**src/rtl/count_mon_pkg.sv**
```systemverilog
// rtl/count_mon_pkg.sv - shared types and defaults for the count direction monitor
package count_mon_pkg;

  localparam int DEF_WIDTH    = 4;
  localparam int DEF_LOCK_CNT = 3;
  localparam int DEF_ERR_W    = 8;

  typedef enum logic [1:0] {
    IDLE,
    ACQUIRE,
    LOCKED
  } state_t;

  typedef enum logic [1:0] {
    D_HOLD,
    D_UP,
    D_DOWN,
    D_JUMP
  } delta_t;

endpackage

```
**src/rtl/count_delta_classify.sv**
```systemverilog
// rtl/count_delta_classify.sv - classifies the modular difference between two count samples
module count_delta_classify
  import count_mon_pkg::*;
#(
  parameter int WIDTH = DEF_WIDTH
) (
  input  logic [WIDTH-1:0] count_in,
  input  logic [WIDTH-1:0] prev,
  output delta_t           delta
);

  logic [WIDTH-1:0] diff;

  // Subtraction stays at WIDTH bits so counter wrap appears as a +1/-1 step.
  assign diff = count_in - prev;

  always_comb begin
    delta = D_JUMP;
    if (diff == '0) begin
      delta = D_HOLD;
    end else if (diff == WIDTH'(1)) begin
      delta = D_UP;
    end else if (diff == '1) begin
      delta = D_DOWN;
    end
  end

endmodule

```
**src/rtl/count_direction_decoder.sv**
```systemverilog
// rtl/count_direction_decoder.sv - recovers direction, steps, stalls and jumps from a counter bus
module count_direction_decoder
  import count_mon_pkg::*;
#(
  parameter int WIDTH    = DEF_WIDTH,
  parameter int LOCK_CNT = DEF_LOCK_CNT,
  parameter int ERR_W    = DEF_ERR_W
) (
  input  logic             clk,
  input  logic             rst,
  input  logic [WIDTH-1:0] count_in,
  input  logic             count_valid,
  output logic             dir_up,
  output logic             step,
  output logic             hold,
  output logic             reversal,
  output logic             err_jump,
  output logic             locked,
  output logic [ERR_W-1:0] err_count
);

  localparam logic [3:0] LOCK_V = 4'(LOCK_CNT);

  state_t           state, state_next;
  logic [WIDTH-1:0] prev, prev_next;
  logic [3:0]       acq_cnt, acq_next;
  logic             dir_next;
  logic [ERR_W-1:0] err_next;
  logic             step_next, hold_next, rev_next, jump_next;
  logic             new_up;
  delta_t           delta;

  count_delta_classify #(.WIDTH(WIDTH)) u_classify (
    .count_in (count_in),
    .prev     (prev),
    .delta    (delta)
  );

  assign new_up = (delta == D_UP);
  assign locked = (state == LOCKED);

  always_ff @(posedge clk) begin
    if (rst) begin
      state     <= IDLE;
      prev      <= '0;
      acq_cnt   <= '0;
      dir_up    <= 1'b1;
      err_count <= '0;
      step      <= 1'b0;
      hold      <= 1'b0;
      reversal  <= 1'b0;
      err_jump  <= 1'b0;
    end else begin
      state     <= state_next;
      prev      <= prev_next;
      acq_cnt   <= acq_next;
      dir_up    <= dir_next;
      err_count <= err_next;
      step      <= step_next;
      hold      <= hold_next;
      reversal  <= rev_next;
      err_jump  <= jump_next;
    end
  end

  always_comb begin
    state_next = state;
    prev_next  = prev;
    acq_next   = acq_cnt;
    dir_next   = dir_up;
    err_next   = err_count;
    step_next  = 1'b0;
    hold_next  = 1'b0;
    rev_next   = 1'b0;
    jump_next  = 1'b0;

    if (count_valid) begin
      // prev follows every sample so re-acquisition starts from a jump target.
      prev_next = count_in;
      case (state)
        IDLE: begin
          state_next = ACQUIRE;
          acq_next   = '0;
        end
        ACQUIRE: begin
          case (delta)
            D_UP, D_DOWN: begin
              step_next = 1'b1;
              dir_next  = new_up;
              acq_next  = (new_up != dir_up) ? 4'd1 : acq_cnt + 4'd1;
              if (acq_next >= LOCK_V) begin
                state_next = LOCKED;
              end
            end
            D_HOLD: hold_next = 1'b1;
            default: begin
              jump_next = 1'b1;
              err_next  = (err_count == '1) ? err_count : err_count + ERR_W'(1);
              acq_next  = '0;
            end
          endcase
        end
        LOCKED: begin
          case (delta)
            D_UP, D_DOWN: begin
              step_next = 1'b1;
              rev_next  = (new_up != dir_up);
              dir_next  = new_up;
            end
            D_HOLD: hold_next = 1'b1;
            default: begin
              jump_next  = 1'b1;
              err_next   = (err_count == '1) ? err_count : err_count + ERR_W'(1);
              acq_next   = '0;
              state_next = ACQUIRE;
            end
          endcase
        end
        default: state_next = IDLE;
      endcase
    end
  end

endmodule

```
**config.mk**
```make
export PLATFORM = asap7
export DESIGN_NAME = count_direction_decoder
export DESIGN_NICKNAME = d
export VERILOG_FILES = /design/src/rtl/count_mon_pkg.sv /design/src/rtl/count_delta_classify.sv /design/src/rtl/count_direction_decoder.sv
export SDC_FILE = /design/constraint.sdc
export NUM_CORES = 1
export LEC_CHECK = 0
export BUFFER_PORTS_ARGS = -buffer_cell BUFx2_ASAP7_75t_R
export CAP_MARGIN = 20
export CORE_MARGIN = 1
export CORE_UTILIZATION = 61
export CORNER = TC
export CTS_CLUSTER_SIZE = 30
export DETAILED_ROUTE_END_ITERATION = 12
export GPL_TIMING_DRIVEN = 0
export PLACE_DENSITY = 0.85
export REMOVE_ABC_BUFFERS = 1
export SLEW_MARGIN = 0
export SYNTH_ARGS = -nofsm -noshare
export SYNTH_HDL_FRONTEND = slang
export SYNTH_SLANG_ARGS = --single-unit
```
**constraint.sdc**
```tcl
# times in ps, capacitances in fF
create_clock -name clk -period 850 [get_ports clk]
set_clock_uncertainty 10 [all_clocks]
set_input_delay 42.5 -clock clk [delete_from_list [all_inputs] [get_ports clk]]
set_output_delay 42.5 -clock clk [all_outputs]
set_load 5 [all_outputs]
```
==> metrics.md, run 1 <==
| Metric | Value |
|---|---|
| DP HPWL | 247 um |
| Pre-Repair DR Iteration Count | 2 |
| Die area | 57.4 um^2 |
| Hold crit path type | primary input to flop |
| Most common cell after layout, fill and taps aside | BUFx2 |
| Worst skew pair latency | 48 ps |
| CTS sink cnt | 23 |
| Crit Path Max Fanout | 7 |
| Post-DP Area | 21.5 um^2 |
| Peak VDD IR | 1460 uV |
| Netlist Area Pre-Place | 19.0 um^2 |
| Port Buffers | 20 |
| Smallest setup slack after layout | 474 ps |
| Crit share post-route | 0.443 |
| Ant. Diodes | 0 |
| TNS Setup | 0 ps |
| WL M4 | 34 um |
| WL M3 | 158 um |
| Synth warnings | 1 |
| Vias per cell | 6.41 |
| Yosys reg bits | 23 |
| Routed wire length | 308 um |
| Hold Vio Cnt, Final | 0 |
| Tot Pwr | 0.0622 mW |
| Crit end category | flop |
| Req. time, crit path | 877 ps |
| GRT Overall Usage | 0.0700 |
| Root buffer selected by CTS | BUFx2 |
| Gr ovfl total | 0 |
| Utilization after layout | 0.735 |
| Num CTS Buffers | 3 |
| Unrepaired setup endpoints after global routing | false |
| Die Span Y | 7.57 um |
| Clk buf depth | 2 |
| Critical Path Max Stage Delay | 76 ps |
| Antenna-violating nets left | 0 |
| Crit path to | err_count[4] |
| Final Cell Area | 21.9 um^2 |
| Place WS | 475 ps |
| Area Growth Syn to Fin | 15.4% |
| Wl on M2 | 109 um |
| Post-layout min period | 376 ps |
| Maximum Capacitance Violations | 0 |
| Area of the core | 29.7 um^2 |
| CTS tree | built |
| Most frequent cells in the layout | BUFx2 (25), INVx1 (24), DFFHQNx1 (23) |
| Avg Cell Area, Syn | 0.128 um^2 |
| Sequential cell area fraction in the yosys report | 0.354 |
| Residual DRC | 0 |
| Synth Instances | 148 |
| Share of cells above drive strength 1 | 0.395 |
| P per Cell Area | 2850 nW/um^2 |
| Post-CTS Setup Bufs | 0 |
| Max-slew violation count | 0 |
| DR vias | 1358 |
| Detailed router's first-iteration violation count | 37 |
| Max layer used | M5 |
| H-tree level count | 1 |
| CP max stage cell | DFFHQNx1 |
| Status | finished clean |
| Cell variety after synth | 32 |
| Fmax achieved | 2660 MHz |
| Critical path startpoint | prev[0] |
| Die Width | 7.57 um |
| CP Launch Type | flop |
| Clock transition at path regs | 38 ps |
| R2R cell count | 9 |
| Cell Rows | 20 |
| Routed WL per cell | 1.45 um |
| Crit-path cells | OR2x2, FAx1, XOR2x1, XNOR2x2, AND3x2, AND2x4, OR4x2, OA21x2, AOI211x1 |
| Setup-failing EPs final | 0 |
| Final nets | 181 |
| Worst reg2reg path startpoint | prev[0] |
| Wire length of the first global-routing pass | 534 um |
| LEAKAGE | 19.3 nW |
| CP Data Arrival Time | 403 ps |
| Initial Util | 0.637 |
| R2r endpoint | err_count[4] |
| Slew margin rel. | 0.668 |
| RD Place Congestion | 0.479 |
| Critical setup path kind | flop to flop |
| Largest net degree at the start of global routing | 18 |
| Worst slew pin tran | 106 ps |
| IO Pins | 21 |
| Number of global-route vias before repair | 1312 |
| Resized Gates After CTS | 0 |
| Reg2Reg Setup Slack | 474 ps |
[worst min-delay path by stage]
stage	from	end	slack [ps]	depth (start not counted)
after CTS	count_valid	reversal	4	2
after floorplan	rst	err_count[4]	28	1
final	count_valid	reversal	6	2
after global placement	state[0]	state[0]	51	1
after global routing	count_valid	reversal	4	2
after detailed placement	state[0]	state[0]	53	1
[flip-flops by register name, indices dropped and copies added, names as in the netlist]
register and count:
prev 4, hold 1, step 1, acq_cnt 4, state 2, reversal 1
err_jump 1, err_count 8, dir_up 1
[critical path, delay by kind of cell, from the launching register on]
kind,cells,cell delay [ps]
and+or+nand+nor,4,135
DFF,1,76
xor gates and xnor gates,2,70
AOI/OAI and AO/OA,2,44
adders and majority gates,1,28
[what timing repair did]
item                                    in CTS  in global routing
endpoints found under the hold margin        1                  0
hold buffers                                 1                  0
endpoints found under the setup margin       0                  0
[cell usage after synthesis (all sizes together)]
library cell	instances	area share
NOR3	1	0.0085
NOR2	5	0.023
AOI221	1	0.011
AO21	7	0.032
OR2	4	0.018
OR4	2	0.012
AO221	1	0.0077
OR3	7	0.032
DFFHQN	23	0.35
XOR2	4	0.035
OA21	6	0.032
OAI21	1	0.0062
XNOR2	6	0.052
BUF	1	0.0038
AOI211	4	0.037
OR5	1	0.0062
AND4	2	0.012
AND2	11	0.057
AND5	1	0.0062
INV	24	0.055
AO211	1	0.012
FA	1	0.011
AND3	14	0.066
OA211	9	0.055
NAND2	8	0.037
AO32	3	0.018
[cells by family after synthesis]
logic type,after synthesis,synth area share
XOR/XNOR,10,0.0862
adder cells (fa/ha/maj),1,0.0108
AO/OA/AOI/OAI,33,0.212
buffers and inverters,25,0.0592
AND/OR/NAND/NOR,56,0.278
flip-flops,23,0.354
[layer usage]
metal  global-route usage  up-vias
M1                      -      555
M2                  0.147      705
M3                  0.148       83
M4                 0.0271       15
M5                 0.0175        0
M6                      0        0
M7                      0        -
[metrics by stage]
stage	hold slack, ps	std cells
floorplan	28.2	147
global placement	51.0	207
detailed placement	53.4	207
CTS	3.61	212
global route	4.25	212
finish	5.89	212
[power breakdown]
group	total (mW)	internal (mW)	switching, mW
clock network	0.0142	0.00482	0.00938
logic	0.0142	0.00647	0.00768
registers	0.0339	0.0328	0.00109
[final cells by class]
type / instances / area (um^2)
inverter: 24 / 1.05
timing repair buffer: 21 / 1.53
clock buffer: 4 / 0.292
multi-input combinational: 100 / 11.1
sequential: 23 / 6.71
fill: 156 / 7.87
tap: 40 / 1.17
No activity file was read; power rests on OpenSTA's default activity.
==> run 2: changes to the inputs <==
- CORE_UTILIZATION: 61 -> 57
- PLACE_DENSITY: 0.85 -> 0.81
- clock period: 850 -> 380 ps (I/O delays scaled with it)
==> run 2 against run 1 <==
  * Largest cell class unchanged
  * Hold slack got worse by 1.1 ps
  * Sequential cell count did not move
  * Final cell count rose by 5.2%
  * Total power rose to 2.7 times the previous value
  * Wire length fell by 0.32%
==> metrics.md, run 2 (same netlist as run 1, synthesis figures left out) <==
| Metric | Value |
|---|---|
| DR vias | 1342 (was 1358) |
| Req. time, crit path | 406 ps (was 877 ps) |
| Peak VDD IR | 7160 uV (was 1460 uV) |
| Worst slew pin tran | 105 ps (was 106 ps) |
| Crit Path Max Fanout | 7 (unchanged) |
| Fmax achieved | 2760 MHz (was 2660 MHz) |
| CP max stage cell | DFFHQNx1 (unchanged) |
| Slew margin rel. | 0.672 (was 0.668) |
| Area of the core | 32.5 um^2 (was 29.7 um^2) |
| Routed wire length | 307 um (was 308 um) |
| Initial Util | 0.584 (was 0.637) |
| Hold Vio Cnt, Final | 0 (unchanged) |
| Clk buf depth | 2 (unchanged) |
| Utilization after layout | 0.708 (was 0.735) |
| LEAKAGE | 20.6 nW (was 19.3 nW) |
| Largest registers | err_count x8, acq_cnt x4, prev x4 (unchanged) |
| Pre-Repair DR Iteration Count | 2 (unchanged) |
| Crit end category | flop (unchanged) |
| Wire length of the first global-routing pass | 532 um (was 534 um) |
| Gr ovfl total | 0 (unchanged) |
| Number of global-route vias before repair | 1311 (was 1312) |
| Routed WL per cell | 1.38 um (was 1.45 um) |
| Vias per cell | 6.02 (was 6.41) |
| IO Pins | 21 (unchanged) |
| H-tree level count | 1 (unchanged) |
| Final nets | 190 (was 181) |
| Num CTS Buffers | 3 (unchanged) |
| Max reg flops | 8 (unchanged) |
| Unrepaired setup endpoints after global routing | false (unchanged) |
| Detailed router's first-iteration violation count | 46 (was 37) |
| Clock transition at path regs | 40 ps (was 38 ps) |
| Hold_ws | 4.78 ps (was 5.89 ps) |
| Largest net degree at the start of global routing | 18 (unchanged) |
| Port Buffers | 20 (unchanged) |
| DP HPWL | 239 um (was 247 um) |
| Most common cell after layout, fill and taps aside | BUFx2 (unchanged) |
| Antenna-violating nets left | 0 (unchanged) |
| Status | finished clean (unchanged) |
| P per Cell Area | 7240 nW/um^2 (was 2850 nW/um^2) |
| Max-slew violation count | 0 (unchanged) |
| CP Data Arrival Time | 388 ps (was 403 ps) |
| Biggest register | err_count (unchanged) |
| GRT Overall Usage | 0.0677 (was 0.0700) |
| CTS tree | built (unchanged) |
| Share of cells above drive strength 1 | 0.425 (was 0.395) |
| Wl on M2 | 121 um (was 109 um) |
| Critical setup path kind | flop to flop (unchanged) |
| Ant. Diodes | 0 (unchanged) |
| Residual DRC | 0 (unchanged) |
| Resized Gates After CTS | 0 (unchanged) |
| Worst skew pair latency | 50 ps (was 48 ps) |
| WL M3 | 147 um (was 158 um) |
| Tot Pwr | 0.166 mW (was 0.0622 mW) |
| Most frequent cells in the layout | BUFx2 (32), INVx1 (24), DFFHQNx1 (23) (was BUFx2 (25), INVx1 (24), DFFHQNx1 (23)) |
| Maximum Capacitance Violations | 0 (unchanged) |
| CP Launch Type | flop (unchanged) |
| Critical Path Max Stage Delay | 80 ps (was 76 ps) |
| Hold crit path type | primary input to flop (unchanged) |
| CTS sink cnt | 23 (unchanged) |
| TNS Setup | 0 ps (unchanged) |
| RD Place Congestion | 0.477 (was 0.479) |
| Crit share post-route | 0.952 (was 0.443) |
| Root buffer selected by CTS | BUFx2 (unchanged) |
| WL M4 | 25 um (was 34 um) |
| Die area | 60.3 um^2 (was 57.4 um^2) |
| Die Width | 7.77 um (was 7.57 um) |
| Cell Rows | 21 (was 20) |
| Post-layout min period | 362 ps (was 376 ps) |
| Setup-failing EPs final | 0 (unchanged) |
| Die Span Y | 7.77 um (was 7.57 um) |
| Area Growth Syn to Fin | 21.2% (was 15.4%) |
| Crit-path cells | FAx1, XOR2x1, XNOR2x2, AND3x2, AND2x4, OR4x2, OA21x2, AOI211x1 (was OR2x2, FAx1, XOR2x1, XNOR2x2, AND3x2, AND2x4, OR4x2, OA21x2, AOI211x1) |
## run 2: routing by layer
layer,up-vias,part of all wire,track usage
M7,-,0,0
M6,0,0,0
M5,0,0.039,0.0269
M4,15,0.081,0.0196
M3,59,0.48,0.138
M2,697,0.39,0.146
M1,571,-,-
## run 2: worst max-delay path, delay by kind of cell, from the launching register on
| kind | cells | cell delay, ps |
|---|---|---|
| and+or+nand+nor | 3 | 101 |
| AOI/OAI and AO/OA | 2 | 44 |
| adders and majority gates | 1 | 42 |
| xor gates and xnor gates | 2 | 71 |
| DFF | 1 | 80 |
## run 2: what timing repair did
item / in CTS / in global routing
endpoints found under the hold margin: 11 / 0
hold buffers: 9 / 0
setup buffers: 1 / 0
setup endpoints to repair: 1 / 0
## run 2: final cells by class
type                    count  area, um^2
clock buffers               4       0.656
fillers                   173        9.49
inverters                  24        1.05
multi-input cells         100        11.1
flip-flops and latches     23        6.71
well taps                  42        1.22
repair buffers             30        2.20
## run 2: report_power, final
group | switching (mW) | leakage [nW] | internal, mW
sequential | 0.00212 | 5.08 | 0.0732
clock | 0.0231 | 0.921 | 0.0342
combinational | 0.0178 | 14.6 | 0.0158
total | 0.0431 | 20.6 | 0.123
## run 2: worst paths after layout
path	to	slack, ps	startpoint	depth (start not counted)
worst max-delay path	err_count[4]	18	prev[1]	8
worst min-delay path	prev[3]	5	count_in[3]	3
worst max register to register	err_count[4]	18	prev[1]	8
worst min register to register	state[0]	50	state[0]	1
## run 2: stage by stage
step	cell area [um^2]	instances	setup slack (ps)
2_1_floorplan	18.9	147	16.9
3_3_place_gp	21.6	209	7.73
3_5_place_dp	21.6	209	2.76
4_1_cts	23.0	223	17.7
5_1_grt	23.0	223	7.29
6_report	23.0	223	18.2
==> run 3: changes to the inputs <==
- REMOVE_ABC_BUFFERS: 1 -> not set
==> run 3 against run 2 <==
  * Combinational power is 1% higher
  * Core utilization is 0.49 points lower
  * Largest power group unchanged
  * Register-to-register slack worse by 3 ps
  * Clock power is 28% lower
  * Final cell count is 0.45% higher
  * Design area is 0.70% lower
  * Hold slack worse by 2.1 ps
  * First-iteration DRC count is 61% lower
  * Largest cell class unchanged
  * Non-clock buffer count is 1 higher
  * Sequential power hardly changed
  * Highest routed layer unchanged
  * Fmax is 0.88% lower
  * Critical path depth stayed put
==> metrics.md, run 3 (same netlist as run 1, synthesis figures left out) <==
| Metric | Value |
|---|---|
| Setup-failing EPs final | 0 (unchanged) |
| Routed wire length | 329 um (was 307 um) |
| Crit share post-route | 0.961 (was 0.952) |
| Routed WL per cell | 1.47 um (was 1.38 um) |
| Pre-Repair DR Iteration Count | 2 (unchanged) |
| Resized Gates After CTS | 0 (unchanged) |
| Peak VDD IR | 4510 uV (was 7160 uV) |
| Fill count | 191 (was 173) |
| Max reg flops | 8 (unchanged) |
| Gr ovfl total | 0 (unchanged) |
| TNS Setup | 0 ps (unchanged) |
| Unrepaired setup endpoints after global routing | false (unchanged) |
| Crit end category | flop (unchanged) |
| Vias per cell | 6.19 (was 6.02) |
| Die Span Y | 7.77 um (unchanged) |
| Post-layout min period | 365 ps (was 362 ps) |
| Largest registers | err_count x8, acq_cnt x4, prev x4 (unchanged) |
| Root buffer selected by CTS | BUFx2 (unchanged) |
| Critical setup path kind | flop to flop (unchanged) |
| Die area | 60.3 um^2 (unchanged) |
| Num CTS Buffers | 3 (unchanged) |
| Most common cell after layout, fill and taps aside | BUFx2 (unchanged) |
| Final nets | 191 (was 190) |
| Wire length of the first global-routing pass | 562 um (was 532 um) |
| IO Pins | 21 (unchanged) |
| Status | finished clean (unchanged) |
| H-tree level count | 1 (unchanged) |
| LEAKAGE | 20.3 nW (was 20.6 nW) |
| Biggest register | err_count (unchanged) |
| Detailed router's first-iteration violation count | 18 (was 46) |
| Number of global-route vias before repair | 1320 (was 1311) |
| Most frequent cells in the layout | BUFx2 (33), INVx1 (24), DFFHQNx1 (23) (was BUFx2 (32), INVx1 (24), DFFHQNx1 (23)) |
| Area of the core | 32.5 um^2 (unchanged) |
| Port Buffers | 20 (unchanged) |
| Worst slew pin tran | 79.8 ps (was 105 ps) |
| Clock transition at path regs | 40 ps (about the same) |
| RD Place Congestion | 0.510 (was 0.477) |
| Hold Vio Cnt, Final | 0 (unchanged) |
| Crit-path cells | FAx1, XOR2x1, XNOR2x2, AND3x2, AND2x4, OR4x2, OA21x2, AOI211x1 (unchanged) |
| Cell Rows | 21 (unchanged) |
| Fin cells | 224 (was 223) |
| Residual DRC | 0 (unchanged) |
| Req. time, crit path | 405 ps (was 406 ps) |
| CP delay by family, top | simple AND/OR/NAND/NOR gates (unchanged) |
| DR vias | 1386 (was 1342) |
| DP HPWL | 249 um (was 239 um) |
| Critical Path Max Stage Delay | 79 ps (was 80 ps) |
| Share of cells above drive strength 1 | 0.429 (was 0.425) |
| Syn Nets | 156 |
| Initial Util | 0.584 (unchanged) |
| Fmax achieved | 2740 MHz (was 2760 MHz) |
| CP Launch Type | flop (unchanged) |
| CP max stage cell | DFFHQNx1 (unchanged) |
| P per Cell Area | 6610 nW/um^2 (was 7240 nW/um^2) |
| Ant. Diodes | 0 (unchanged) |
| Antenna-violating nets left | 0 (unchanged) |
| Crit Path Max Fanout | 7 (unchanged) |
| Maximum Capacitance Violations | 0 (unchanged) |
| Die Width | 7.77 um (unchanged) |
| CTS sink cnt | 23 (unchanged) |
| Slew margin rel. | 0.751 (was 0.672) |
| CP Data Arrival Time | 390 ps (was 388 ps) |
| CTS tree | built (unchanged) |
| GRT Overall Usage | 0.0726 (was 0.0677) |
| Worst skew pair latency | 49 ps (was 50 ps) |
| Clk buf depth | 2 (unchanged) |
| Largest net degree at the start of global routing | 14 (was 18) |
| Area Growth Syn to Fin | 20.3% (was 21.2%) |
| Max-slew violation count | 0 (unchanged) |
| Cells after DPL | 210 (was 209) |
| Hold crit path type | primary input to flop (unchanged) |
| Hold_ws | 2.73 ps (was 4.78 ps) |
| Crit path buf inv count | 0 (unchanged) |
[run 3: final cells by class]
cell class,instances,area (um^2),share of cell area
multi-input combinational,100,11.1,0.488
sequential,23,6.71,0.294
timing repair buffer,30,2.20,0.0965
tap,42,1.22,0.0537
inverter,24,1.05,0.0460
clock buffer,4,0.423,0.0185
buffer,1,0.0729,0.00320
[run 3: path summary, 6_finish.rpt]
| check | from | endpoint | slack, ps | cells after the start |
|---|---|---|---|---|
| max | prev[1] | err_count[4] | 15 | 8 |
| min | rst | dir_up | 3 | 3 |
| max reg2reg | prev[1] | err_count[4] | 15 | 8 |
| min reg2reg | err_count[6] | err_count[6] | 55 | 1 |
[run 3: timing repair]
item / in CTS / in global routing
setup buffers: 1 / 0
hold buffers: 9 / 0
hold endpoints to repair: 11 / 0
endpoints found under the setup margin: 1 / 0
[run 3: power breakdown]
| part | total (mW) | internal, mW | switching, mW | leakage, nW |
|---|---|---|---|---|
| logic | 0.0340 | 0.0159 | 0.0181 | 14.7 |
| registers | 0.0754 | 0.0733 | 0.00216 | 5.08 |
| clock network | 0.0412 | 0.0192 | 0.0220 | 0.512 |
[run 3: tightest hold or removal path: stages]
cell and delay, ps:
BUFx2 15, BUFx2 23, AO221x1 24
[run 3: layer usage]
metal	global-route usage	up-vias	routed length (um)
M3	0.148	79	158
M7	0	-	0
M1	-	574	-
M4	0.0259	15	33
M2	0.161	718	127
M5	0.0196	0	11
M6	0	0	0
[run 3: metrics by stage]
step	cell area (um^2)	power, mW	setup WS (ps)	util
finish	22.8	0.151	15.0	0.703
global route	22.8	0.154	6.59	0.703
CTS	22.8	0.151	15.1	0.703
detailed placement	21.6	0.111	3.01	0.667
global placement	21.6	0.110	7.41	0.667
floorplan	19.0	0.105	16.9	-
